$ cat config.mk
export PLATFORM = asap7
export DESIGN_NAME = pipe_hazard_ctrl
export DESIGN_NICKNAME = d
export VERILOG_FILES = /design/src/rtl/pipe_hazard_ctrl.sv
export SDC_FILE = /design/constraint.sdc
export NUM_CORES = 1
export LEC_CHECK = 0
export BUFFER_PORTS_ARGS = -buffer_cell BUFx2_ASAP7_75t_R
export CAP_MARGIN = 20
export CORE_MARGIN = 1.5
export CORE_UTILIZATION = 56
export CORNER = WC
export CTS_CLUSTER_SIZE = 24
export DETAILED_ROUTE_END_ITERATION = 16
export HOLD_SLACK_MARGIN = 12.0
export PLACE_DENSITY = 0.91
export SYNTH_ARGS = -nofsm -noshare
export SYNTH_HDL_FRONTEND = slang
export SYNTH_SLANG_ARGS = --single-unit
$ cat constraint.sdc
# times in ps, capacitances in fF
create_clock -name clk -period 910 [get_ports clk]
set_clock_uncertainty 15 [all_clocks]
set_input_delay 91 -clock clk [delete_from_list [all_inputs] [get_ports clk]]
set_output_delay 91 -clock clk [all_outputs]
set_load 2 [all_outputs]
$ cat src/rtl/pipe_hazard_ctrl.sv
// Stall/flush controller for the rv32i pipeline: per-register load and
// bubble enables, per-stage validity, and saturating perf counters.
module pipe_hazard_ctrl #(
    parameter int NUM_STAGES = 5,
    parameter int BR_STAGE   = 3,
    parameter int REGW       = 5,
    parameter int CNT_W      = 32
) (
    input  logic                  clk,
    input  logic                  rst,
    input  logic                  icache_stall,
    input  logic                  dcache_stall,
    input  logic [REGW-1:0]       id_rs1,
    input  logic [REGW-1:0]       id_rs2,
    input  logic                  id_uses_rs1,
    input  logic                  id_uses_rs2,
    input  logic [REGW-1:0]       ex_rd,
    input  logic                  ex_is_load,
    input  logic                  redirect,
    output logic [NUM_STAGES-1:0] stage_load,
    output logic [NUM_STAGES-1:0] stage_flush,
    output logic [NUM_STAGES-1:0] stage_valid,
    output logic [CNT_W-1:0]      stall_cycles,
    output logic [CNT_W-1:0]      flush_count,
    output logic [CNT_W-1:0]      retire_count
);

    localparam int PCW = $clog2(NUM_STAGES + 1);

    logic                  redirect_q;
    logic                  luse;
    logic                  rs1_hit;
    logic                  rs2_hit;
    logic                  redirect_eff;
    logic                  any_hold;
    logic                  retire_en;
    logic [PCW-1:0]        squash_cnt;
    logic [NUM_STAGES-1:0] valid_nxt;

    function automatic logic [CNT_W-1:0] sat_add(
        input logic [CNT_W-1:0] a,
        input logic [CNT_W-1:0] b
    );
        logic [CNT_W:0] s;
        s = {1'b0, a} + {1'b0, b};
        return s[CNT_W] ? '1 : s[CNT_W-1:0];
    endfunction

    assign redirect_q = redirect & stage_valid[BR_STAGE];

    assign rs1_hit = id_uses_rs1 & (id_rs1 == ex_rd);
    assign rs2_hit = id_uses_rs2 & (id_rs2 == ex_rd);

    assign luse = ex_is_load & stage_valid[2] & stage_valid[1]
                & (ex_rd != '0) & (rs1_hit | rs2_hit);

    // A frozen pipe ignores redirect; its source holds it until the freeze ends
    assign redirect_eff = redirect_q & ~dcache_stall;

    always_comb begin
        stage_load  = '1;
        stage_flush = '0;
        if (rst) begin
            if (dcache_stall) begin
                stage_load = '0;
            end else if (redirect_q) begin
                for (int i = 1; i <= BR_STAGE; i++) begin
                    stage_flush[i] = 1'b1;
                end
            end else if (luse) begin
                stage_load[0]  = 1'b0;
                stage_load[1]  = 1'b0;
                stage_flush[2] = 1'b1;
            end else if (icache_stall) begin
                stage_load[0]  = 1'b0;
                stage_flush[1] = 1'b1;
            end
        end
    end

    always_comb begin
        valid_nxt    = stage_valid;
        valid_nxt[0] = 1'b1;
        for (int i = 1; i < NUM_STAGES; i++) begin
            if (stage_flush[i]) begin
                valid_nxt[i] = 1'b0;
            end else if (stage_load[i]) begin
                valid_nxt[i] = stage_valid[i-1];
            end
        end
    end

    always_comb begin
        squash_cnt = '0;
        for (int i = 1; i <= BR_STAGE; i++) begin
            squash_cnt = squash_cnt + PCW'(stage_valid[i]);
        end
    end

    assign any_hold  = ~(&stage_load);
    assign retire_en = stage_valid[NUM_STAGES-1] & ~dcache_stall;

    always_ff @(posedge clk or negedge rst) begin
        if (!rst) begin
            stage_valid  <= '0;
            stall_cycles <= '0;
            flush_count  <= '0;
            retire_count <= '0;
        end else begin
            stage_valid <= valid_nxt;
            if (any_hold) begin
                stall_cycles <= sat_add(stall_cycles, CNT_W'(1));
            end
            if (redirect_eff) begin
                flush_count <= sat_add(flush_count, CNT_W'(squash_cnt));
            end
            if (retire_en) begin
                retire_count <= sat_add(retire_count, CNT_W'(1));
            end
        end
    end

endmodule

==> metrics.yaml <==
yosysTopAreaCellShare: 0.4480
fp.dieW_microns: 15.35
max_cap_violations: 0
cp_max_fo: 28
cts_resized: 0
synth_seq_cells: 101
hp-class: "in -> reg"
numPortBuffers: 131
track_usage: 0.08946
ys_types: 35
powerDensity_mw_per_mm2: 3084
grt_overflow: 0
worst_slew_pin_slew_ps: 203.8
drive_above_1_share: 0.3416
syn_inst: 615
worstPathArrival_ps: 884
synthTopCellsByArea: "DFFASRHQNx1 45%, XNOR2x2 6.6%, INVx1 5.9%"
required_ps: 966
critPathKind: "reg -> reg"
start_util: 0.5712
clkLatencyLatePin_ps: 97
core_area_sq_um: 149.6
endpoint_kind: "flip-flop"
yosysTopAreaCell: "DFFASRHQNx1"
dr.first_iter.drc_count: 140
yosys_warnings: 1
core.rowCount: 45
grt_max_degree: 80
p_seq_frac: 0.451
synth-main-ff-cell: "DFFASRHQNx1"
p_int_mw: 0.2011
max_clock_freq_mhz: 1206
finalSetupTns_ps: 0
viasPerCell: 6.759
setup_viol: 0
layout.nets: 864
drt_wl_total_microns: 1699
dp_hpwl_microns: 1301
htreeDepth: 3
clockRootBuffer: "BUFx4"
outcome: "finished, final reports clean"
max_slew_margin: 0.3630
antenna_cells: 0
drc: 0
die_h_microns: 15.35
ir_worst_vdd_uv: 1135
syn_area_sq_um: 85.45
hp-start: "dcache_stall"
seq_area_frac_synth: 0.4480
place_area_sq_um: 100.3
cts_tree: "built"
rsz0062_at_grt: "no"
min_period_over_period: 0.9108
final.min_clock_period_ps: 828.8
power_frac_clock: 0.175
slew_viol_final: 0
r2r-start: "stage_valid[2]"
clk_pin_slew_ps: 42
place.gp.congestion: 0.5561
async_flop_share: 1.000
num_vias: 6306
startpoint_type: "flip-flop"
synth_area_per_cell_sq_um: 0.1389
grt_pass1_wl_microns: 2745
p_sw_mw: 0.1126
detail_route.first_pass.iterations: 4
leakage_nw: 991.1
finalHoldViolCount: 0
final_area_sq_um: 102.0
ioPinCount: 134
ctsLongestPathBuffers: 2
swShare: 0.3579
power_frac_comb: 0.374
cts_sinks: 101
cp-startpoint: "stage_valid[2]"
cts-buffers-inserted: 9
post_drt_wl_per_cell_microns: 1.821
area_growth_pct: 19.38
ant_nets: 0
dieArea_sq_um: 235.7
grt_pass1_vias: 5783
postLayoutCoreUtil: 0.6820
-- cells in the mapped netlist (3+ instances only) --
master,n
NAND2x1,32
AND4x1,6
DFFASRHQNx1,101
AND2x2,12
OR4x1,31
AO21x2,9
INVx1,115
AOI21x1,8
AOI22x1,3
AO21x1,28
XNOR2x2,35
OR2x6,11
OA21x2,30
BUFx2,22
AND3x1,6
OR5x1,18
OA211x2,3
NOR2x1,14
OR3x1,50
AO32x1,3
OR2x2,32
OAI21x1,29
-- per-stage QoR --
| step | worst slack [ps] | hold WS [ps] | cells | total power, mW |
|---|---|---|---|---|
| 2_1_floorplan | 131.5 | 47.75 | 717 | 0.2287 |
| 3_3_place_gp | 102.6 | 71.19 | 916 | 0.2605 |
| 3_5_place_dp | 90.73 | 71.02 | 916 | 0.2626 |
| 4_1_cts | 84.52 | 36.32 | 933 | 0.3156 |
| 5_1_grt | 48.72 | 33.98 | 933 | 0.3266 |
| 6_report | 81.15 | 39.44 | 933 | 0.3147 |
-- power by group through the flow --
stage               Combinational, mW  Clock [mW]  Sequential [mW]
finish                          0.118      0.0550            0.142
global route                    0.125      0.0583            0.144
CTS                             0.119      0.0553            0.142
detailed placement              0.118           0            0.144
global placement                0.117           0            0.144
floorplan                      0.0886           0            0.140
-- placed cells by master, fill, tap and decap left out, drive strengths merged, types with 8 or more instances in the layout --
master	n
INV	118
OR5	19
AOI21	8
AND2	12
BUF	148
OR4	31
TIEHI	102
OR2	43
NAND2	32
DFFASRHQN	101
OAI21	29
AO21	37
NOR2	15
OA21	30
XNOR2	35
OR3	50
-- kinds of logic after synthesis --
kind of cell    Yosys count  synth area share
flops                   101            0.4480
other cells               2          0.001024
buf+inv                 140           0.08412
xor+xnor                 35           0.06569
simple gates            217            0.2491
compound gates          117            0.1457
fa+ha+maj                 3          0.006313
-- what timing repair did --
| action | 4_1_cts | 5_1_grt |
|---|---|---|
| setup buffers | 0 | 0 |
| hold endpoints to repair | 22 | 0 |
| hold buffers | 2 | 0 |
-- state kept, by name, indices dropped and copies added (netlist names) --
| signal | count |
|---|---|
| stall_cycles | 32 |
| stage_valid | 5 |
| flush_count | 32 |
| retire_count | 32 |
-- path summary, 6_finish.rpt --
kind / depth (start not counted) / end / slack, ps
hold reg to reg: 1 / flush_count[31] / 72
setup reg to reg: 10 / flush_count[11] / 81
min in group asynchronous: 3 / stage_valid[3] / 69
max in group asynchronous: 3 / retire_count[13] / 743
hold / removal: 2 / stage_valid[2] / 39
setup / recovery: 10 / flush_count[11] / 81
-- worst max-delay path: stages, from the launching register on --
cell         delay [ps]
DFFASRHQNx1         119
FAx1                 93
AND2x2               52
INVx1                18
FAx1                 40
INVx1                21
OR5x1               104
OR3x1                61
OR5x2               109
NOR2x2               96
OR2x6                70
-- cell type report --
cell class              count  area [sq um]
well taps                  90         2.624
repair buffers            136         10.03
tie cells                 104         4.549
fillers                   786         47.57
clock inverters             3        0.2479
flip-flops and latches    101         38.29
inverters                 115         5.045
multi-input cells         372         39.89
clock buffers              12         1.341
-- layer usage --
layer / vias to the layer above / share of wire / GRT usage / routed length (microns)
M7: - / 0 / 0 / 0
M6: 0 / 0 / 0 / 0
M5: 0 / 0.032 / 0.02463 / 54
M4: 74 / 0.14 / 0.04038 / 239
M3: 464 / 0.47 / 0.1706 / 802
M2: 3395 / 0.35 / 0.2043 / 602
M1: 2373 / - / - / -
No activity file was read; power rests on OpenSTA's default activity.
